The PDK used here is ASAP7 with modified .lib files: the timing, capacitance and power values were changed, while the .lef, .gds and wire RC files are unchanged. All results below are for the modified .lib, and differ from what the original PDK gives.

File: src/rtl/tconv_pkg.sv
// Shared definitions for the transposed-conv accumulation path: output-map field
// layout, accumulation pipeline depth, scheduler states and hazard-history entries.
package tconv_pkg;

  localparam int OMAP_W       = 14;
  localparam int OMAP_SEL_MSB = 13;
  localparam int OMAP_SEL_LSB = 10;
  localparam int OMAP_ADDR_W  = 9;
  localparam int OMAP_SEL_W   = OMAP_SEL_MSB - OMAP_SEL_LSB + 1;

  // A BRAM word is identified by {bram select, address}; bit 9 of an omap entry is spare.
  localparam int TGT_W = OMAP_SEL_W + OMAP_ADDR_W;

  localparam int ACC_PIPE_DEPTH = 6;

  typedef enum logic [1:0] {
    ST_IDLE  = 2'd0,
    ST_ISSUE = 2'd1,
    ST_DRAIN = 2'd2
  } sched_state_e;

  typedef struct packed {
    logic             valid;
    logic [TGT_W-1:0] tgt;
  } hist_entry_t;

endpackage

File: src/rtl/accum_drain_scheduler_hazard_window.sv
// History of recently issued BRAM targets with a parallel compare against the
// candidate target; 'hit' means issuing the candidate now would race an in-flight write.
module hazard_window
  import tconv_pkg::*;
#(
  parameter int DEPTH = ACC_PIPE_DEPTH
) (
  input  logic             clk,
  input  logic             rst_n,
  input  logic             push_valid,
  input  logic [TGT_W-1:0] push_tgt,
  input  logic [TGT_W-1:0] probe_tgt,
  output logic             hit
);

  // The write issued DEPTH cycles ago commits on the same edge a new issue is
  // registered, so only the DEPTH-1 younger issues can still conflict.
  localparam int SLOTS = DEPTH - 1;

  hist_entry_t hist_q [SLOTS];
  hist_entry_t hist_d [SLOTS];

  // NOTE: every variable assigned in an always_comb gets a default first, so no path leaves it holding a value (no latch).
  always_comb begin
    hist_d[0].valid = push_valid;
    hist_d[0].tgt   = push_valid ? push_tgt : '0;
    for (int i = 1; i < SLOTS; i++) begin
      hist_d[i] = hist_q[i-1];
    end
  end

  // NOTE: the history is reset like any control state (not left as uninitialised storage): a stale valid entry would create phantom stalls.
  // NOTE: sequential state uses non-blocking assignments so all entries shift from pre-edge values.
  always_ff @(posedge clk or negedge rst_n) begin
    if (!rst_n) begin
      for (int i = 0; i < SLOTS; i++) begin
        hist_q[i] <= '0;
      end
    end else begin
      for (int i = 0; i < SLOTS; i++) begin
        hist_q[i] <= hist_d[i];
      end
    end
  end

  always_comb begin
    hit = 1'b0;
    for (int i = 0; i < SLOTS; i++) begin
      if (hist_q[i].valid && (hist_q[i].tgt == probe_tgt)) begin
        hit = 1'b1;
      end
    end
  end

endmodule

File: src/rtl/accum_drain_scheduler.sv
// Captures one systolic partial-sum vector and serialises its mapped columns into
// the accumulation unit, inserting bubbles on read-modify-write target hazards.
module accum_drain_scheduler
  import tconv_pkg::*;
#(
  parameter int DW        = 16,
  parameter int NUM_COLS  = 16,
  parameter int HAZ_DEPTH = ACC_PIPE_DEPTH
) (
  input  logic                       clk,
  input  logic                       rst_n,
  input  logic                       vec_valid,
  output logic                       vec_ready,
  input  logic [NUM_COLS*DW-1:0]     vec_flat,
  input  logic [NUM_COLS-1:0]        cmap,
  input  logic [NUM_COLS*OMAP_W-1:0] omap_flat,
  output logic [DW-1:0]              partial_out,
  output logic [3:0]                 col_id,
  output logic                       partial_valid,
  output logic [NUM_COLS-1:0]        cmap_out,
  output logic [NUM_COLS*OMAP_W-1:0] omap_out,
  output logic                       busy,
  output logic                       done,
  output logic [15:0]                stall_cnt
);

  localparam int CNT_W = $clog2(HAZ_DEPTH + 1);

  sched_state_e              state_q, state_d;
  logic [NUM_COLS-1:0]       pending_q, pending_d;
  logic [CNT_W-1:0]          drain_q, drain_d;
  logic [NUM_COLS*DW-1:0]    vec_q, vec_d;
  logic [NUM_COLS-1:0]       cmap_q, cmap_d;
  logic [NUM_COLS*OMAP_W-1:0] omap_q, omap_d;
  logic [DW-1:0]             out_q, out_d;
  logic [3:0]                col_q, col_d;
  logic                      pv_q, pv_d;
  logic                      done_q, done_d;
  logic [15:0]               stall_q, stall_d;

  logic [3:0]       col_sel;
  logic [TGT_W-1:0] probe_tgt;
  logic             hit;
  logic             issue_fire;
  logic             stall_bump;

  // Lowest pending column goes first; order is never changed around a blocked column.
  always_comb begin
    col_sel = '0;
    for (int i = NUM_COLS - 1; i >= 0; i--) begin
      if (pending_q[i]) col_sel = 4'(i);
    end
  end

  assign probe_tgt  = {omap_q[int'(col_sel)*OMAP_W + OMAP_SEL_LSB +: OMAP_SEL_W],
                       omap_q[int'(col_sel)*OMAP_W +: OMAP_ADDR_W]};
  assign issue_fire = (state_q == ST_ISSUE) && !hit;
  assign stall_bump = (state_q == ST_ISSUE) && hit;

  hazard_window #(
    .DEPTH (HAZ_DEPTH)
  ) u_hazard_window (
    .clk        (clk),
    .rst_n      (rst_n),
    .push_valid (issue_fire),
    .push_tgt   (probe_tgt),
    .probe_tgt  (probe_tgt),
    .hit        (hit)
  );

  always_ff @(posedge clk or negedge rst_n) begin
    if (!rst_n) begin
      state_q   <= ST_IDLE;
      pending_q <= '0;
      drain_q   <= '0;
      vec_q     <= '0;
      cmap_q    <= '0;
      omap_q    <= '0;
      out_q     <= '0;
      col_q     <= '0;
      pv_q      <= 1'b0;
      done_q    <= 1'b0;
      stall_q   <= '0;
    end else begin
      state_q   <= state_d;
      pending_q <= pending_d;
      drain_q   <= drain_d;
      vec_q     <= vec_d;
      cmap_q    <= cmap_d;
      omap_q    <= omap_d;
      out_q     <= out_d;
      col_q     <= col_d;
      pv_q      <= pv_d;
      done_q    <= done_d;
      stall_q   <= stall_d;
    end
  end

  always_comb begin
    state_d   = state_q;
    pending_d = pending_q;
    drain_d   = drain_q;
    vec_d     = vec_q;
    cmap_d    = cmap_q;
    omap_d    = omap_q;
    case (state_q)
      ST_IDLE: begin
        if (vec_valid) begin
          vec_d     = vec_flat;
          cmap_d    = cmap;
          omap_d    = omap_flat;
          pending_d = cmap;
          if (cmap != '0) begin
            state_d = ST_ISSUE;
          end else begin
            // Nothing to write: skip straight to the done pulse.
            state_d = ST_DRAIN;
            drain_d = '0;
          end
        end
      end
      ST_ISSUE: begin
        if (!hit) begin
          pending_d[col_sel] = 1'b0;
          if (pending_d == '0) begin
            state_d = ST_DRAIN;
            drain_d = CNT_W'(HAZ_DEPTH);
          end
        end
      end
      ST_DRAIN: begin
        if (drain_q == '0) begin
          state_d = ST_IDLE;
        end else begin
          drain_d = drain_q - 1'b1;
        end
      end
      default: state_d = ST_IDLE;
    endcase
  end

  always_comb begin
    out_d   = '0;
    col_d   = '0;
    pv_d    = 1'b0;
    done_d  = 1'b0;
    stall_d = stall_q;
    if (issue_fire) begin
      pv_d  = 1'b1;
      col_d = col_sel;
      out_d = vec_q[int'(col_sel)*DW +: DW];
    end
    if (stall_bump && (stall_q != 16'hFFFF)) begin
      stall_d = stall_q + 16'd1;
    end
    if ((state_q == ST_DRAIN) && (drain_q == '0)) begin
      done_d = 1'b1;
    end
  end

  assign vec_ready     = (state_q == ST_IDLE);
  assign busy          = (state_q != ST_IDLE);
  assign partial_out   = out_q;
  assign col_id        = col_q;
  assign partial_valid = pv_q;
  assign done          = done_q;
  assign stall_cnt     = stall_q;
  assign cmap_out      = cmap_q;
  assign omap_out      = omap_q;

endmodule

File: config.mk
export PLATFORM = asap7
export DESIGN_NAME = accum_drain_scheduler
export DESIGN_NICKNAME = d
export VERILOG_FILES = /design/src/rtl/tconv_pkg.sv /design/src/rtl/accum_drain_scheduler_hazard_window.sv /design/src/rtl/accum_drain_scheduler.sv
export SDC_FILE = /design/constraint.sdc
export NUM_CORES = 1
export LEC_CHECK = 0
export BUFFER_PORTS_ARGS = -buffer_cell BUFx2_ASAP7_75t_R
export CAP_MARGIN = 20
export CORE_ASPECT_RATIO = 0.9
export CORE_MARGIN = 1
export CORE_UTILIZATION = 60
export CORNER = WC
export CTS_BUF_LIST = BUFx4_ASAP7_75t_R BUFx8_ASAP7_75t_R
export CTS_CLUSTER_DIAMETER = 30
export DETAILED_ROUTE_END_ITERATION = 16
export GPL_ROUTABILITY_DRIVEN = 0
export PLACE_DENSITY_LB_ADDON = 0.3
export RECOVER_POWER = 50
export SKIP_CTS_REPAIR_TIMING = 1
export SYNTH_ARGS = -nofsm -noshare
export SYNTH_HDL_FRONTEND = slang
export SYNTH_SLANG_ARGS = --single-unit
export WC_NLDM_LIB_FILES = /design/modified/asap7sc7p5t_AO_RVT_SS_nldm_211120.lib /design/modified/asap7sc7p5t_INVBUF_RVT_SS_nldm_220122.lib /design/modified/asap7sc7p5t_OA_RVT_SS_nldm_211120.lib /design/modified/asap7sc7p5t_SIMPLE_RVT_SS_nldm_211120.lib /design/modified/asap7sc7p5t_SEQ_RVT_SS_nldm_220123.lib
File: constraint.sdc
# times in ps, capacitances in fF
create_clock -name clk -period 3450 [get_ports clk]
set_clock_uncertainty 20 [all_clocks]
set_input_delay 172.5 -clock clk [delete_from_list [all_inputs] [get_ports clk]]
set_output_delay 172.5 -clock clk [all_outputs]
set_load 3 [all_outputs]
File: asap7_excerpts/config.mk
# Excerpt of asap7/config.mk
# The design's config.mk overrides what is set with ?=.
export DONT_USE_CELLS          = *x1p*_ASAP7* *xp*_ASAP7*
export DONT_USE_CELLS          += SDF* ICG*
export PLACE_DENSITY ?= 0.60
export MIN_ROUTING_LAYER       ?= M2
export MIN_CLK_ROUTING_LAYER   ?= M4
export MAX_ROUTING_LAYER       ?= M7
File: asap7_excerpts/tech.lef
# Excerpt of asap7/lef/asap7_tech_1x_201209.lef
LAYER M2
  TYPE ROUTING ;
  DIRECTION HORIZONTAL ;
  WIDTH 0.018 ;
  PITCH 0.045 0.036 ;
END M2
LAYER M3
  TYPE ROUTING ;
  DIRECTION VERTICAL ;
  PITCH 0.036 ;
  WIDTH 0.018 ;
END M3
LAYER M4
  TYPE ROUTING ;
  DIRECTION HORIZONTAL ;
  PITCH 0.048 ;
  WIDTH 0.024 ;
END M4
LAYER M5
  TYPE ROUTING ;
  DIRECTION VERTICAL ;
  PITCH 0.048 ;
  WIDTH 0.024 ;
END M5
LAYER M6
  TYPE ROUTING ;
  DIRECTION HORIZONTAL ;
  PITCH 0.064 ;
  WIDTH 0.032 ;
END M6
LAYER M7
  TYPE ROUTING ;
  DIRECTION VERTICAL ;
  PITCH 0.064 ;
  WIDTH 0.032 ;
  TYPE ROUTING ;
  DIRECTION VERTICAL ;
END M7
# Excerpt of asap7/lef/asap7sc7p5t_28_R_1x_220121a.lef
SITE asap7sc7p5t
  CLASS CORE ;
  SIZE 0.054 BY 0.270 ;
END asap7sc7p5t
File: asap7_excerpts/setRC.tcl
# Excerpt of asap7/setRC.tcl
# kohm/um and fF/um, for estimates until the routed wires are extracted.
set_layer_rc -layer M2 -resistance 4.62311E-02 -capacitance 1.84542E-01
set_layer_rc -layer M3 -resistance 3.63251E-02 -capacitance 1.53955E-01
set_layer_rc -layer M4 -resistance 2.03083E-02 -capacitance 1.89434E-01
set_layer_rc -layer M5 -resistance 1.93005E-02 -capacitance 1.71593E-01
set_layer_rc -layer M6 -resistance 1.18619E-02 -capacitance 1.76146E-01
set_layer_rc -layer M7 -resistance 1.25311E-02 -capacitance 1.47030E-01
set_wire_rc -signal -resistance 3.23151E-02 -capacitance 1.73323E-01
set_wire_rc -clock -resistance 5.13971E-02 -capacitance 1.44549E-01
File: asap7_excerpts/modified/cells.lib
/* Modified .lib (not the original ASAP7 values) */
/* Excerpt of the modified library that the flow read. It holds, for a selection of cell families,
   the type with the most instances after synthesis of run 1. Some cells of the worst setup path
   after synthesis of run 1 are included. Some of that path's arcs have their delay table, with only
   the index points near the path's slews and loads. Where several tables fit an arc's edges, the
   slowest sets its delay; tables that set no delay on this path are left out. The other tables are
   samples, cut to their first index points. Units and nominal conditions, the same in each file,
   are given once. Everything else is left out. */
/* /design/modified/asap7sc7p5t_AO_RVT_SS_nldm_211120.lib (modified) */
library (asap7sc7p5t_AO_RVT_SS_nldm_211120) {
  delay_model : table_lookup;
  capacitive_load_unit (1,ff);
  leakage_power_unit : "1pW";
  time_unit : "1ps";
  voltage_unit : "1V";
  nom_voltage : 0.63;
  lu_table_template (delay_template_7x7_x1) {
    variable_1 : input_net_transition;
    variable_2 : total_output_net_capacitance;
  }
  power_lut_template (power_template_7x7_x1) {
    variable_1 : input_transition_time;
    variable_2 : total_output_net_capacitance;
  }
  cell (AO21x1_ASAP7_75t_R) {
    area : 0.08748;
    leakage_power () {
      value : 3047.54;
    }
    pin (Y) {
      direction : output;
      function : "(A1 * A2) + (B)";
      internal_power () {
        related_pin : "B";
        when : "(!A1 * !A2)";
        rise_power (power_template_7x7_x1) {
          index_1 ("5, 10, 20");
          index_2 ("0.72, 1.44");
          values ( \
            "0.100732, 0.104037", \
            "0.0978144, 0.101247", \
            "0.0924495, 0.0954865" \
          );
        }
      }
    }
    pin (A1) {
      direction : input;
      capacitance : 0.432185;
    }
    pin (A2) {
      direction : input;
      capacitance : 0.443732;
    }
    pin (B) {
      direction : input;
      capacitance : 0.444478;
    }
  }
  cell (AOI211x1_ASAP7_75t_R) {
    area : 0.17496;
    pin (Y) {
      direction : output;
      function : "(!A1 * !B * !C) + (!A2 * !B * !C)";
      timing () {
        related_pin : "A2";
        timing_sense : negative_unate;
        timing_type : combinational;
        cell_rise (delay_template_7x7_x1) {
          index_1 ("20, 40");
          index_2 ("0.72, 1.44, 2.88");
          values ( \
            "26.4339, 34.462, 50.2233", \
            "30.0076, 38.6592, 54.4635" \
          );
        }
      }
    }
    pin (A1) {
      direction : input;
      capacitance : 0.639014;
    }
    pin (A2) {
      direction : input;
      capacitance : 0.708004;
    }
    pin (B) {
      direction : input;
      capacitance : 0.688897;
    }
    pin (C) {
      direction : input;
      capacitance : 0.759704;
    }
  }
}
/* /design/modified/asap7sc7p5t_INVBUF_RVT_SS_nldm_220122.lib (modified) */
library (asap7sc7p5t_INVBUF_RVT_SS_nldm_211120) {
  lu_table_template (delay_template_7x7_x1) {
    variable_1 : input_net_transition;
    variable_2 : total_output_net_capacitance;
  }
  cell (BUFx2_ASAP7_75t_R) {
    area : 0.0729;
    leakage_power () {
      value : 2564.82;
    }
    pin (Y) {
      direction : output;
      function : "A";
    }
    pin (A) {
      direction : input;
      capacitance : 0.359615;
    }
  }
  cell (BUFx6f_ASAP7_75t_R) {
    area : 0.1458;
    pin (Y) {
      direction : output;
      function : "A";
      timing () {
        related_pin : "A";
        timing_sense : positive_unate;
        timing_type : combinational;
        cell_fall (delay_template_7x7_x1) {
          index_1 ("20, 40");
          index_2 ("5.76, 11.52");
          values ( \
            "55.3711, 65.0815", \
            "67.2455, 76.905" \
          );
        }
      }
    }
    pin (A) {
      direction : input;
      capacitance : 0.79466;
    }
  }
  cell (INVx1_ASAP7_75t_R) {
    area : 0.04374;
    leakage_power () {
      value : 1350.67;
    }
    pin (Y) {
      direction : output;
      function : "!A";
      timing () {
        related_pin : "A";
        timing_sense : negative_unate;
        timing_type : combinational;
        cell_rise (delay_template_7x7_x1) {
          index_1 ("20, 40");
          index_2 ("0.72, 1.44, 2.88");
          values ( \
            "22.0545, 29.0418, 42.5076", \
            "29.2432, 38.898, 53.5134" \
          );
        }
      }
    }
    pin (A) {
      direction : input;
      capacitance : 0.491951;
    }
  }
}
/* /design/modified/asap7sc7p5t_OA_RVT_SS_nldm_211120.lib (modified) */
library (asap7sc7p5t_OA_RVT_SS_nldm_211120) {
  lu_table_template (delay_template_7x7_x1) {
    variable_1 : input_net_transition;
    variable_2 : total_output_net_capacitance;
  }
  cell (OA211x2_ASAP7_75t_R) {
    area : 0.11664;
    leakage_power () {
      value : 3658.89;
    }
    pin (Y) {
      direction : output;
      function : "(A1 * B * C) + (A2 * B * C)";
    }
    pin (A1) {
      direction : input;
      capacitance : 0.371065;
    }
    pin (A2) {
      direction : input;
      capacitance : 0.39475;
    }
    pin (B) {
      direction : input;
      capacitance : 0.299252;
    }
    pin (C) {
      direction : input;
      capacitance : 0.307628;
    }
  }
  cell (OA21x2_ASAP7_75t_R) {
    area : 0.10206;
    pin (Y) {
      direction : output;
      function : "(A1 * B) + (A2 * B)";
      timing () {
        related_pin : "B";
        timing_sense : positive_unate;
        timing_type : combinational;
        when : "(A1 * !A2)";
        cell_fall (delay_template_7x7_x1) {
          index_1 ("20, 40, 80");
          index_2 ("1.44, 2.88");
          values ( \
            "45.2668, 51.9584", \
            "55.6043, 62.3593", \
            "70.8176, 77.9806" \
          );
        }
      }
    }
    pin (A1) {
      direction : input;
      capacitance : 0.420664;
    }
    pin (A2) {
      direction : input;
      capacitance : 0.445198;
    }
    pin (B) {
      direction : input;
      capacitance : 0.435919;
    }
  }
}
/* /design/modified/asap7sc7p5t_SIMPLE_RVT_SS_nldm_211120.lib (modified) */
library (asap7sc7p5t_SIMPLE_RVT_SS_nldm_211120) {
  lu_table_template (delay_template_7x7_x1) {
    variable_1 : input_net_transition;
    variable_2 : total_output_net_capacitance;
  }
  power_lut_template (power_template_7x7_x1) {
    variable_1 : input_transition_time;
    variable_2 : total_output_net_capacitance;
  }
  cell (AND2x2_ASAP7_75t_R) {
    area : 0.08748;
    leakage_power () {
      value : 5759.07;
    }
    pin (Y) {
      direction : output;
      function : "(A * B)";
      internal_power () {
        related_pin : "B";
        rise_power (power_template_7x7_x1) {
          index_1 ("5, 10, 20");
          index_2 ("1.44, 2.88, 5.76");
          values ( \
            "0.162452, 0.169531, 0.175817", \
            "0.160465, 0.167075, 0.173533", \
            "0.156311, 0.162432, 0.16853" \
          );
        }
      }
    }
    pin (A) {
      direction : input;
      capacitance : 0.371422;
    }
    pin (B) {
      direction : input;
      capacitance : 0.407022;
    }
  }
  cell (AND4x1_ASAP7_75t_R) {
    area : 0.10206;
    pin (Y) {
      direction : output;
      function : "(A * B * C * D)";
      timing () {
        related_pin : "C";
        timing_sense : positive_unate;
        timing_type : combinational;
        cell_rise (delay_template_7x7_x1) {
          index_1 ("20, 40");
          index_2 ("0.72, 1.44");
          values ( \
            "64.7805, 73.9766", \
            "70.2972, 79.4395" \
          );
        }
      }
    }
    pin (A) {
      direction : input;
      capacitance : 0.459041;
    }
    pin (B) {
      direction : input;
      capacitance : 0.424081;
    }
    pin (C) {
      direction : input;
      capacitance : 0.421066;
    }
    pin (D) {
      direction : input;
      capacitance : 0.436979;
    }
  }
  cell (FAx1_ASAP7_75t_R) {
    area : 0.20412;
    leakage_power () {
      value : 5029.62;
    }
    pin (CON) {
      direction : output;
      function : "(!A * !B) + (!A * !CI) + (!B * !CI)";
      timing () {
        related_pin : "A";
        timing_sense : negative_unate;
        timing_type : combinational;
        cell_rise (delay_template_7x7_x1) {
          index_1 ("5, 10, 20");
          index_2 ("0.72, 1.44");
          values ( \
            "42.9557, 56.6976", \
            "45.4649, 59.2488", \
            "49.897, 63.73" \
          );
        }
      }
    }
    pin (SN) {
      direction : output;
      function : "(A * B * !CI) + (A * !B * CI) + (!A * B * CI) + (!A * !B * !CI)";
    }
    pin (A) {
      direction : input;
      capacitance : 1.44602;
    }
    pin (B) {
      direction : input;
      capacitance : 1.5822;
    }
    pin (CI) {
      direction : input;
      capacitance : 1.20065;
    }
  }
  cell (NAND2x1_ASAP7_75t_R) {
    area : 0.08748;
    leakage_power () {
      value : 1295.27;
    }
    pin (Y) {
      direction : output;
      function : "(!A) + (!B)";
      timing () {
        related_pin : "A";
        timing_sense : negative_unate;
        timing_type : combinational;
        cell_rise (delay_template_7x7_x1) {
          index_1 ("5, 10, 20");
          index_2 ("0.72, 1.44, 2.88");
          values ( \
            "16.1529, 21.2748, 31.3027", \
            "17.9272, 23.0931, 33.1626", \
            "21.7448, 26.8793, 36.9491" \
          );
        }
      }
    }
    pin (A) {
      direction : input;
      capacitance : 0.841658;
    }
    pin (B) {
      direction : input;
      capacitance : 0.841244;
    }
  }
  cell (NOR2x1_ASAP7_75t_R) {
    area : 0.08748;
    leakage_power () {
      value : 2285.78;
    }
    pin (Y) {
      direction : output;
      function : "(!A * !B)";
      timing () {
        related_pin : "A";
        timing_sense : negative_unate;
        timing_type : combinational;
        cell_rise (delay_template_7x7_x1) {
          index_1 ("5, 10, 20");
          index_2 ("0.72, 1.44, 2.88");
          values ( \
            "17.8492, 23.8013, 35.5757", \
            "19.9383, 25.9346, 37.7573", \
            "23.5548, 29.5959, 41.4906" \
          );
        }
      }
    }
    pin (A) {
      direction : input;
      capacitance : 0.883793;
    }
    pin (B) {
      direction : input;
      capacitance : 0.898315;
    }
  }
  cell (OR3x1_ASAP7_75t_R) {
    area : 0.08748;
    leakage_power () {
      value : 3028.38;
    }
    pin (Y) {
      direction : output;
      function : "(A) + (B) + (C)";
    }
    pin (A) {
      direction : input;
      capacitance : 0.505245;
    }
    pin (B) {
      direction : input;
      capacitance : 0.470031;
    }
    pin (C) {
      direction : input;
      capacitance : 0.47051;
    }
  }
  cell (OR4x1_ASAP7_75t_R) {
    area : 0.10206;
    pin (Y) {
      direction : output;
      function : "(A) + (B) + (C) + (D)";
      timing () {
        related_pin : "A";
        timing_sense : positive_unate;
        timing_type : combinational;
        cell_fall (delay_template_7x7_x1) {
          index_1 ("20, 40, 80");
          index_2 ("0.72, 1.44");
          values ( \
            "87.4572, 97.9851", \
            "95.589, 106.1", \
            "112.33, 123.098" \
          );
        }
      }
    }
    pin (A) {
      direction : input;
      capacitance : 0.509669;
    }
    pin (B) {
      direction : input;
      capacitance : 0.46909;
    }
    pin (C) {
      direction : input;
      capacitance : 0.465385;
    }
    pin (D) {
      direction : input;
      capacitance : 0.48295;
    }
  }
  cell (TIEHIx1_ASAP7_75t_R) {
    area : 0.04374;
    leakage_power () {
      value : 2.79873;
    }
    pin (H) {
      direction : output;
      function : "1";
    }
  }
  cell (XNOR2x2_ASAP7_75t_R) {
    area : 0.16038;
    leakage_power () {
      value : 4985.54;
    }
    pin (Y) {
      direction : output;
      function : "(A * B) + (!A * !B)";
      timing () {
        related_pin : "B";
        timing_sense : negative_unate;
        timing_type : combinational;
        when : "!A";
        cell_fall (delay_template_7x7_x1) {
          index_1 ("40, 80");
          index_2 ("1.44, 2.88");
          values ( \
            "97.571, 106.486", \
            "109.858, 118.722" \
          );
        }
      }
    }
    pin (A) {
      direction : input;
      capacitance : 0.685665;
    }
    pin (B) {
      direction : input;
      capacitance : 0.652681;
    }
  }
}
/* /design/modified/asap7sc7p5t_SEQ_RVT_SS_nldm_220123.lib (modified) */
library (asap7sc7p5t_SEQ_RVT_SS_nldm_220123) {
  lu_table_template (delay_template_7x7) {
    variable_1 : input_net_transition;
    variable_2 : total_output_net_capacitance;
  }
  power_lut_template (passive_power_template_7x1) {
    variable_1 : input_transition_time;
  }
  cell (DFFASRHQNx1_ASAP7_75t_R) {
    area : 0.37908;
    leakage_power () {
      value : 5846.41;
    }
    pin (QN) {
      direction : output;
      function : "IQN";
      timing () {
        related_pin : "CLK";
        timing_sense : non_unate;
        timing_type : rising_edge;
        cell_rise (delay_template_7x7) {
          index_1 ("5, 10");
          index_2 ("0.72, 1.44, 2.88");
          values ( \
            "125.937, 139.515, 162.031", \
            "129.013, 142.616, 165.125" \
          );
        }
      }
    }
    pin (CLK) {
      direction : input;
      capacitance : 0.429642;
      internal_power () {
        when : "(!D * !RESETN * !SETN * !QN)";
        rise_power (passive_power_template_7x1) {
          index_1 ("5, 10");
          values ( \
            "0.222881, 0.221231" \
          );
        }
      }
    }
    pin (D) {
      direction : input;
      capacitance : 0.522533;
    }
    pin (RESETN) {
      direction : input;
      capacitance : 0.696985;
    }
    pin (SETN) {
      direction : input;
      capacitance : 1.01615;
    }
    ff (IQN,IQNN) {
      clear : "!SETN";
      clocked_on : "CLK";
      next_state : "!D";
      preset : "!RESETN";
    }
  }
}
Results with the modified .lib:
# Use of the excerpt's cells after synthesis of run 1
[synth_cell_usage]
columns = ["cell", "n", "total_area_um2"]
rows = [
  ["AO21x1", 723, 63.248],
  ["DFFASRHQNx1", 624, 236.546],
  ["AND2x2", 481, 42.078],
  ["INVx1", 406, 17.758],
  ["NOR2x1", 278, 24.319],
  ["BUFx2", 267, 19.464],
  ["OA211x2", 168, 19.596],
  ["NAND2x1", 117, 10.235],
  ["OR3x1", 105, 9.185],
  ["OA21x2", 98, 10.002],
  ["XNOR2x2", 64, 10.264],
  ["AND4x1", 28, 2.858],
  ["OR4x1", 26, 2.654],
  ["AOI211x1", 19, 3.324],
  ["BUFx6f", 4, 0.583],
  ["FAx1", 1, 0.204],
  ["TIEHIx1", 1, 0.044],
  ["other types (32)", 476, 60.624],
  ["total", 3886, 532.986],
]

# Slew, load and delay along the worst setup path after synthesis of run 1
# Ideal clock, no wire load.
[synth_launch]
path_type = "register to register"
launch_clk_at_ps = 0.0
[synth_path_arcs]
columns = ["cell", "arc", "edges", "input_slew_ps", "fanout", "output_load_fF", "cell_delay_ps"]
rows = [
  ["DFFASRHQNx1", "CLK to QN", "rise to rise", 0.0, 1, 0.67, 122.0],
  ["BUFx4f", "A to Y", "rise to rise", 48.7, 9, 4.38, 69.3],
  ["AND4x1", "C to Y", "rise to rise", 39.0, 2, 0.74, 70.2],
  ["AND3x1", "C to Y", "rise to rise", 35.6, 3, 1.92, 70.1],
  ["AOI21x1", "A1 to Y", "rise to fall", 54.5, 4, 1.77, 34.5],
  ["INVx1", "A to Y", "fall to rise", 38.7, 3, 1.30, 36.3],
  ["BUFx3", "A to Y", "rise to rise", 42.6, 10, 4.70, 73.0],
  ["BUFx2", "A to Y", "rise to rise", 50.0, 10, 4.38, 85.4],
  ["BUFx2", "A to Y", "rise to rise", 64.4, 10, 4.04, 89.8],
  ["BUFx2", "A to Y", "rise to rise", 61.4, 10, 4.88, 93.4],
  ["BUFx2", "A to Y", "rise to rise", 70.9, 10, 3.72, 90.9],
  ["BUFx2", "A to Y", "rise to rise", 58.2, 10, 4.95, 92.4],
  ["[7 not listed]", "-", "-", "-", "-", "-", "-"],
  ["OR4x1", "A to Y", "fall to fall", 45.3, 1, 0.43, 93.6],
  ["OA21x2", "B to Y", "fall to fall", 32.6, 1, 0.71, 48.3],
  ["AOI211x1", "A2 to Y", "fall to rise", 22.9, 1, 0.82, 28.1],
  ["OA31x2", "A3 to Y", "rise to rise", 49.7, 6, 4.92, 94.8],
  ["XNOR2x2", "B to Y", "rise to fall", 66.9, 1, 0.41, 99.5],
  ["AND3x1", "C to Y", "fall to fall", 23.7, 1, 0.33, 37.5],
  ["AO22x1", "B2 to Y", "fall to fall", 13.2, 1, 0.47, 41.9],
  ["OR4x1", "B to Y", "fall to fall", 17.5, 4, 1.67, 106.4],
  ["OR2x2", "B to Y", "fall to fall", 53.9, 1, 0.79, 77.0],
  ["BUFx6f", "A to Y", "fall to fall", 25.8, 7, 7.78, 62.2],
  ["BUFx12f", "A to Y", "fall to fall", 35.2, 10, 17.18, 70.0],
  ["AOI21x1", "B to Y", "fall to rise", 40.0, 1, 0.52, 26.1],
]
[synth_capture]
arrival_time_ps = 2357.0
required_ps = 3364.9
path_slack_ps = 1007.9

Results with the modified .lib:
==> flow_summary_export.csv, run 1 <==
group,metric,value,unit
clocking,cts_tree,"done",
timing,tightest_slew,709,ps
setup_path,max_stage_delay,289,ps
yosys,synth_comb_area_leader,"compound AO/OA/AOI/OAI gates",
layout,final_common_cell,"BUFx2",
floorplan,fp.dieH,30.3,um
layout,multi_input_comb_area,254,sq um
clocking,clock_latency,259,ps
detailed_routing,vias,50534,
detailed_routing,drc,0,
layout,fin_util,78.0,%
yosys,ys_types,49,
yosys,synth_compound_area_share,25.2,%
place,portBuffers,778,
yosys,synth_xor_xnor_area_share,2.05,%
floorplan,core_area,881,sq um
floorplan,start_util,60.5,%
timing,finalSetupTns,0,ps
timing,drv_slew,841,
setup_path,timing.critical_path.mode_cell,"BUFx6f",
layout,drive_above_1_share,45.3,%
clocking,cts_buffer_depth,3,
setup_path,cpLargestDelayFamily,"buffers and inverters",
detailed_routing,drt_iter0_drc,1612,
detailed_routing,ant_nets,0,
timing,max_slew_margin,-122,%
global_route,overflow,0,
yosys,yosys.area_share.simple,20.4,%
min_path,hp-class,"in -> reg",
yosys,synth.top_cell.area_share,44.4,%
setup_path,cp_data_arrival_time,2842,ps
yosys,synth_top_area_cell,"DFFASRHQNx1",
layout,seq_area,237,sq um
detailed_routing,wl_per_cell,3.10,um
place,hpwl,13000,um
clocking,path_clk_slew,35,ps
layout,final_net_count,6416,
timing,finalSetupViolations,0,
detailed_routing,dr.pass1.iters,8,
status,violations,"max-slew violations",
layout,fill_cells,3560,
min_path,whs_path_depth,3,
setup_path,worstPathCellList,"AND4x1 > AND3x1 > AOI21x1 > BUFx6f > INVx4 > FAx1 > INVx1 > AND2x2 > AO21x1 > OR3x1 > BUFx6f > OA211x2 > AO22x1 > OR4x1 > OA211x2 > XNOR2x1 > OA211x2 > AO22x1 > OR4x1 > BUFx6f > OR2x2 > BUFx6f > BUFx6f > NOR2x1",
floorplan,dieArea,1010,sq um
clocking,cts_made_buffers,99,
status,run_status,"finished, violations left",
layout,flow.area_growth_from_synthesis,28.9,%
setup_path,end_kind,"register",
flow_run,cap_violations,0,
global_route,grt_max_degree,83,
global_route,gr-usage-all-layers,19.3,%
floorplan,die_w,33.4,um
clocking,clock-sinks,624,
setup_path,cp-start-kind,"register",
timing,rsz0062_at_grt,"no",
yosys,synth-main-ff-cell,"DFFASRHQNx1",
yosys,ys_seq_area_share,44.4,%
detailed_routing,viasPerCell,8.09,
yosys,netlist_instances,3886,
global_route,grt_pass1_wl,23900,um
setup_path,critPathRequiredTime,3618,ps
layout,layout_common_cells,"BUFx2 (1,571), AO21x1 (722), DFFASRHQNx1 (624), TIEHIx1 (624), AND2x2 (481)",
yosys,async_flop_share,100,%
timing,fin_crit_sh,77.5,%
detailed_routing,wl,19400,um
global_route,grt_pass1_vias,38690,
setup_path,worst-setup-path-type,"reg -> reg",
yosys,synth_area,533,sq um
timing,layout_min_cycle_time,2673,ps
clocking,root_buffer,"BUFx8",
yosys,synth_seq_cells,624,
floorplan,io_pins,779,
layout,num_antenna_cells,0,
timing,holdWs,14.4,ps
setup_path,cp.buffers_inverters,7,
yosys,avgSynthCellArea,0.137,sq um
yosys,synthTopCellsByArea,"DFFASRHQNx1 (44%), AO21x1 (12%), AND2x2 (7.9%)",
timing,fmax,374,MHz
setup_path,path_max_fanout,46,
yosys,synth-adder-area-share,0.0629,%
yosys,yosysWarnings,1,
timing,finalHoldViolCount,0,
clocking,htreeDepth,3,
setup_path,reg2reg_depth,24,
setup_path,path_depth,24,
floorplan,rows,104,
setup_path,crit_slowest_cell,"FAx1",
## per-stage QoR
step / worst slack, ps / cells / area [sq um]
5_1_grt: 767 / 6247 / 687
2_1_floorplan: 1008 / 4509 / 560
3_3_place_gp: 928 / 5300 / 610
6_report: 777 / 6247 / 687
4_1_cts: 868 / 5471 / 632
3_5_place_dp: 878 / 5300 / 610
## synth_stat cells, types with 19 or more instances
| master | n |
|---|---|
| XNOR2x2 | 64 |
| OR4x1 | 26 |
| AO221x1 | 46 |
| BUFx3 | 33 |
| BUFx2 | 267 |
| AO32x1 | 19 |
| OA21x2 | 98 |
| AND2x2 | 481 |
| AND3x1 | 70 |
| NOR2x2 | 29 |
| AO21x1 | 723 |
| AOI211x1 | 19 |
| NOR2x1 | 278 |
| OR2x2 | 44 |
| OA211x2 | 168 |
| AND4x1 | 28 |
| DFFASRHQNx1 | 624 |
| OAI21x1 | 50 |
| OA22x2 | 28 |
| AOI21x1 | 20 |
| AOI22x1 | 25 |
| INVx1 | 406 |
| OR3x1 | 105 |
| NAND2x1 | 117 |
## kinds of logic (layout without fill, tap and decap cells)
kind of cell | after synthesis | count (layout)
other cells | 1 | 624
buf+inv | 720 | 2197
simple gates | 1201 | 1201
xor+xnor | 68 | 68
flops | 624 | 624
fa+ha+maj | 2 | 2
compound gates | 1270 | 1270
## worst paths after layout
kind,from,endpoint,slack (ps)
max reg2reg,pending_q[5]$_DFFE_PN0P_,partial_out[0]$_DFF_PN0_,777
max,pending_q[5]$_DFFE_PN0P_,partial_out[0]$_DFF_PN0_,777
min reg2reg,u_hazard_window.hist_d[13]$_DFF_PN0_,u_hazard_window.hist_q[13]$_DFF_PN0_,90
min,cmap[10],pending_q[10]$_DFFE_PN0P_,14
min in group asynchronous,rst_n,omap_out[186]$_DFFE_PN0P_,119
max in group asynchronous,rst_n,cmap_out[7]$_DFFE_PN0P_,1751
## registers in the layout, indices dropped and copies added, names as in the netlist
signal,cells
vec_q,256
omap_out,224
u_hazard_window.hist_d,55
cmap_out,16
partial_out,16
pending_q,16
stall_cnt,16
u_hazard_window.hist_q,14
col_id,4
drain_q,3
state_q,2
done,1
partial_valid,1
## per-layer routing
layer / routed length (um) / share of wire, % / global-route usage, %
M2: 4720 / 24 / 43.0
M3: 9020 / 47 / 34.7
M4: 4310 / 22 / 11.5
M5: 1230 / 6.4 / 7.05
M6: 70 / 0.36 / 0.309
M7: 21 / 0.11 / 0.142
## layout make-up
type | instances | area share (%)
tie | 624 | 3.97
sequential | 624 | 34.4
timing repair buffer | 1619 | 17.7
clock inverter | 71 | 0.658
tap | 261 | 1.11
clock buffer | 100 | 2.55
inverter | 407 | 2.60
multi-input combinational | 2541 | 37.0
## tightest hold or removal path, delay by kind of cell
family | cells | cell delay (ps)
AOI/OAI and AO/OA | 1 | 49
buffers and inverters | 2 | 98
Power of run 1 is not shown: default switching activity piles up to over one toggle a cycle in this logic, so the estimate is an artifact.
==> run 2: changes to the inputs <==
--- a/config.mk
+++ b/config.mk
@@ -5,11 +5,12 @@
 export SDC_FILE = /design/constraint.sdc
 export NUM_CORES = 1
 export LEC_CHECK = 0
+export ABC_AREA = 1
 export BUFFER_PORTS_ARGS = -buffer_cell BUFx2_ASAP7_75t_R
 export CAP_MARGIN = 20
 export CORE_ASPECT_RATIO = 0.9
 export CORE_MARGIN = 1
-export CORE_UTILIZATION = 60
+export CORE_UTILIZATION = 53
 export CORNER = WC
 export CTS_BUF_LIST = BUFx4_ASAP7_75t_R BUFx8_ASAP7_75t_R
 export CTS_CLUSTER_DIAMETER = 30
==> constraint.sdc (replaced) <==
# times in ps, capacitances in fF
create_clock -name clk -period 2160 [get_ports clk]
set_clock_uncertainty 20 [all_clocks]
set_input_delay 108 -clock clk [delete_from_list [all_inputs] [get_ports clk]]
set_output_delay 108 -clock clk [all_outputs]
set_load 3 [all_outputs]
Results with the modified .lib:
==> run 2 against run 1 <==
Compared with the run above: the run ends with negative hold slack, max-slew violations unresolved; wire length rose by 1.4%; setup slack got worse by 710 ps; sequential share of layout area fell by 2.6 points; critical path type unchanged.
==> flow_summary_export.csv, run 2 <==
group,metric,value,unit
global_route,overflow,0,
timing,finalSetupViolations,0,
layout,layout_common_cells,"BUFx2 (1,970), AO21x1 (829), NOR2x1 (661)",
yosys,ys_types,42,
global_route,grt_pass1_vias,39365,
yosys,synth_top_area_cell,"DFFASRHQNx1",
detailed_routing,viasPerCell,7.44,
clocking,cts_made_buffers,100,
yosys,synth.most_common_cell,"AO21x1",
place,hpwl,13400,um
clocking,path_clk_slew,38,ps
setup_path,cp_data_arrival_time,2277,ps
timing,tightest_slew,664,ps
clocking,clock_latency,262,ps
clocking,cts_tree,"done",
flow_run,cap_violations,0,
detailed_routing,drt_iter0_drc,1619,
place,portBuffers,778,
setup_path,path_max_fanout,48,
global_route,gr-usage-all-layers,17.0,%
detailed_routing,wl_per_cell,2.80,um
timing,finalHoldViolCount,129,
timing,finalSetupTns,0,ps
detailed_routing,wl_m4,3410,um
layout,largest_register_ffs,256,
detailed_routing,wl,19700,um
floorplan,core_area,1040,sq um
floorplan,dieArea,1180,sq um
detailed_routing,route.m3.wl,9430,um
floorplan,start_util,53.4,%
power,powerDensity,3490,nW/um^2
layout,num_antenna_cells,0,
yosys,ys_seq_area_share,42.6,%
detailed_routing,wl_m2,5600,um
layout,final_common_cell,"BUFx2",
setup_path,crit_slowest_cell,"DFFASRHQNx1",
place,dp_cells,5668,
yosys,synth.top_cell.area_share,42.6,%
global_route,grt_max_degree,65,
setup_path,cp-start-kind,"register",
power,power.leakage,11000,nW
status,run_status,"finished, violations left",
clocking,htreeDepth,3,
timing,holdWs,-135,ps
global_route,grt_pass1_wl,24500,um
yosys,synth_area,555,sq um
place,pre_cts_slack,59.0,ps
detailed_routing,drc,0,
timing,max_slew_margin,-107,%
timing,fin_crit_sh,97.1,%
yosys,yosysWarnings,1,
floorplan,rows,113,
yosys,synth-main-ff-cell,"DFFASRHQNx1",
yosys,netlist_instances,4186,
clocking,root_buffer,"BUFx8",
yosys,async_flop_share,100,%
timing,drv_slew,787,
detailed_routing,vias,52264,
layout,fin_util,71.6,%
min_path,hp-class,"in -> reg",
setup_path,end_kind,"register",
power,ir_worst_vdd,2840,uV
status,violations,"negative hold slack, max-slew violations",
setup_path,critPathRequiredTime,2341,ps
timing,layout_min_cycle_time,2097,ps
floorplan,io_pins,779,
timing,fmax,477,MHz
clocking,clock-sinks,624,
yosys,synth_common_cells,"AO21x1 (829), NOR2x1 (661), DFFASRHQNx1 (624), NAND2x1 (504), INVx1 (503)",
setup_path,worst-setup-path-type,"reg -> reg",
clocking,cts_buffer_depth,3,
yosys,synth_seq_cells,624,
setup_path,max_stage_delay,219,ps
layout,largest_register,"vec_q",
timing,setup_slack,63.3,ps
floorplan,fp.dieH,32.7,um
floorplan,die_w,36.1,um
detailed_routing,ant_nets,0,
layout,final_net_count,7163,
yosys,synthTopCellsByArea,"DFFASRHQNx1 (43%), AO21x1 (13%), NOR2x1 (10%)",
layout,drive_above_1_share,34.8,%
detailed_routing,dr.pass1.iters,4,
layout,flow.area_growth_from_synthesis,34.0,%
layout,fin_cells,7022,
yosys,avgSynthCellArea,0.133,sq um
run 2: cell families after synthesis:
kind of cell / count (synthesis) / synth area share, %
AO/OA/AOI/OAI: 1399 / 25.8
XOR/XNOR: 26 / 0.751
adder cells (fa/ha/maj): 1 / 0.0368
buffers and inverters: 812 / 8.39
AND/OR/NAND/NOR: 1323 / 22.4
flip-flops: 624 / 42.6
other: 1 / 0.00788
run 2: metrics by stage:
stage | power [mW] | area [sq um]
6_report | 2.60 | 744
5_1_grt | 2.66 | 744
4_1_cts | 2.39 | 660
3_5_place_dp | 2.10 | 638
3_3_place_gp | 2.09 | 638
2_1_floorplan | 1.81 | 583
run 2: final cells by class:
type / instances / area [sq um]
Fill cell: 4793 / 296
Multi-Input combinational cell: 2749 / 272
Sequential cell: 624 / 237
Timing Repair Buffer: 2043 / 154
Tie cell: 624 / 27.3
Inverter: 521 / 23.4
Clock buffer: 100 / 17.5
Tap cell: 283 / 8.25
Clock inverter: 78 / 4.69
run 2: final timing paths:
path / from / to / slack [ps] / cells after the start
setup / recovery: pending_q[12]$_DFFE_PN0P_ / stall_cnt[3]$_DFFE_PN0P_ / 63 / 31
hold / removal: vec_flat[173] / vec_q[173]$_DFFE_PN0P_ / -135 / 2
setup reg to reg: pending_q[12]$_DFFE_PN0P_ / stall_cnt[3]$_DFFE_PN0P_ / 63 / 31
hold reg to reg: u_hazard_window.hist_d[2]$_DFF_PN0_ / u_hazard_window.hist_q[2]$_DFF_PN0_ / 100 / 1
max in group asynchronous: rst_n / omap_out[39]$_DFFE_PN0P_ / 848 / 9
min in group asynchronous: rst_n / vec_q[166]$_DFFE_PN0P_ / 103 / 6
run 2: per-layer routing:
layer	share of wire, %	track usage (%)
M4	17	7.98
M7	0	0
M5	6.1	6.87
M3	48	31.4
M6	0.046	0
M2	28	38.6
run 2: worst max-delay path: cells and delay by family (launching register included):
kind	cells	cell delay (ps)
compound gates	8	421
buf+inv	9	774
flops	1	218
simple gates	14	565
run 2: where the power goes:
part,total [mW],internal [mW],switching (mW)
clock,0.292,0.185,0.106
combinational,1.75,0.857,0.887
sequential,0.552,0.447,0.104
Power figures use the tool's default switching activity.
==> run 3: changes to the inputs <==
--- a/config.mk
+++ b/config.mk
@@ -16,6 +16,7 @@
 export CTS_CLUSTER_DIAMETER = 30
 export DETAILED_ROUTE_END_ITERATION = 16
 export GPL_ROUTABILITY_DRIVEN = 0
+export GPL_TIMING_DRIVEN = 0
 export PLACE_DENSITY_LB_ADDON = 0.3
 export RECOVER_POWER = 50
 export SKIP_CTS_REPAIR_TIMING = 1
Results with the modified .lib:
==> run 3 against run 2 <==
Compared with the run above: the run still ends with negative hold slack, max-slew violations unresolved; non-clock buffer count rose by 287; hold slack got worse by 1.9 ps; setup slack worse by 41 ps; die area is the same; clock-buffer cell count rose by 2.
==> flow_summary_export.csv, run 3 (synthesized netlist as in run 2, its figures left out) <==
group,metric,value,unit
place,post_dp_cell_area,652,sq um
min_path,whs_path_depth,2,
setup_path,cp_data_arrival_time,2362,ps
power,power_frac_clock,10.6,%
detailed_routing,viasPerCell,7.75,
layout,final_net_count,7451,
timing,layout_min_cycle_time,2138,ps
place,dp_cells,5885,
setup_path,path_max_fanout,10,
power,power.internal,1.56,mW
global_route,grt_max_degree,46,
layout,final_common_cell,"BUFx2",
power,p_switching,1.20,mW
clocking,cts_tree,"done",
floorplan,core_area,1040,sq um
timing,fmax,468,MHz
detailed_routing,dr.pass1.iters,6,
detailed_routing,ant_nets,0,
setup_path,cpLargestDelayFamily,"buffers and inverters",
setup_path,regToRegEndpoint,"partial_out[14]$_DFF_PN0_",
timing,holdWs,-136,ps
timing,tightest_slew,545,ps
layout,num_antenna_cells,0,
clocking,cts_buffer_depth,3,
power,ir_worst_vdd,2030,uV
floorplan,fp.dieH,32.7,um
place,pre_cts_slack,-217,ps
layout,largest_register,"vec_q",
timing,max_slew_margin,-70.2,%
floorplan,start_util,53.4,%
power,power_frac_seq,19.9,%
setup_path,cp.buffers_inverters,13,
min_path,min_from,"vec_flat[85]",
setup_path,max_stage_delay,204,ps
flow_run,cap_violations,0,
power,combinationalPowerShare,69.5,%
min_path,hp-class,"in -> reg",
layout,flow.area_growth_from_synthesis,37.7,%
layout,drive_above_1_share,37.4,%
layout,fin_util,73.6,%
setup_path,critPathRequiredTime,2384,ps
detailed_routing,wl_per_cell,3.16,um
clocking,clock_latency,266,ps
power,power.leakage,11400,nW
floorplan,io_pins,779,
min_path,hold_end,"vec_q[85]$_DFFE_PN0P_",
layout,layout_common_cells,"BUFx2 (2,246), AO21x1 (829), NOR2x1 (660)",
detailed_routing,drc,0,
clocking,cts_made_buffers,101,
timing,drv_slew,617,
setup_path,reg2reg_depth,33,
power,p_sw_share,43.2,%
floorplan,rows,113,
timing,setup_slack,22.0,ps
layout,largest_register_ffs,256,
place,hpwl,16100,um
layout,fin_cells,7307,
setup_path,r2r_slack,22,ps
global_route,grt_pass1_wl,27800,um
detailed_routing,drt_iter0_drc,1396,
global_route,gr-usage-all-layers,19.9,%
setup_path,worst-setup-path-type,"reg -> reg",
timing,finalSetupViolations,0,
floorplan,die_w,36.1,um
timing,fin_crit_sh,99.0,%
layout,fin_area,765,sq um
clocking,path_clk_slew,37,ps
power,p_total,2.77,mW
clocking,root_buffer,"BUFx8",
status,violations,"negative hold slack, max-slew violations",
clocking,htreeDepth,3,
global_route,overflow,0,
timing,finalHoldViolCount,117,
status,run_status,"finished, violations left",
setup_path,end_kind,"register",
setup_path,cp-start-kind,"register",
setup_path,crit_slowest_cell,"FAx1",
timing,finalSetupTns,0,ps
clocking,clock-sinks,624,
detailed_routing,vias,56629,
global_route,grt_pass1_vias,42214,
detailed_routing,wl,23100,um
setup_path,worstReg2RegStart,"pending_q[0]$_DFFE_PN0P_",
power,powerDensity,3620,nW/um^2
place,portBuffers,778,
floorplan,dieArea,1180,sq um
layout,fill_cells,4671,
-- run 3: changes by cell type in the layout (fill, tap and decap cells not counted), sizes merged --
cell     delta
BUF       +289
CKINVDC     +1
INV         -5
-- run 3: per-layer routing --
metal / wire length, um / global-route usage (%) / vias to the layer above
M1: - / - / 18475
M2: 5810 / 42.4 / 28737
M3: 10500 / 36.5 / 7796
M4: 5020 / 12.2 / 1547
M5: 1730 / 8.29 / 64
M6: 50 / 0 / 10
M7: 27 / 0.0328 / -
-- run 3: power groups by stage --
stage | logic, mW | clock network [mW] | registers, mW
3_5_place_dp | 1.66 | 0 | 0.547
6_report | 1.93 | 0.294 | 0.551
2_1_floorplan | 1.28 | 0 | 0.528
3_3_place_gp | 1.64 | 0 | 0.558
5_1_grt | 1.95 | 0.302 | 0.554
4_1_cts | 1.66 | 0.288 | 0.541
-- run 3: worst register-to-register path: cells and delay by family, from the launching register on --
kind                       cells  stage delay [ps]
buffers and inverters         13              844
and+or+nand+nor               12              617
AOI/OAI and AO/OA              7              307
adders and majority gates      1              209
DFF                            1              137
-- run 3: area by class of cell --
cell class,instances,area [sq um],area share (%)
multi-input cells,2749,272,35.6
flip-flops and latches,624,237,30.9
repair buffers,2039,151,19.7
tie cells,624,27.3,3.57
plain buffers,291,24.0,3.13
inverters,521,23.1,3.02
clock buffers,102,17.8,2.33
well taps,283,8.25,1.08
clock inverters,74,4.62,0.604
-- run 3: how the worst max path moves through the flow --
stage	from	to	cells after the start
global placement	rst_n	omap_out[198]$_DFFE_PN0P_	1
floorplan	pending_q[12]$_DFFE_PN0P_	stall_cnt[9]$_DFFE_PN0P_	35
finish	pending_q[0]$_DFFE_PN0P_	partial_out[14]$_DFF_PN0_	33
detailed placement	pending_q[14]$_DFFE_PN0P_	partial_out[14]$_DFF_PN0_	32
global route	pending_q[12]$_DFFE_PN0P_	partial_out[14]$_DFF_PN0_	37
CTS	pending_q[14]$_DFFE_PN0P_	stall_cnt[6]$_DFFE_PN0P_	32
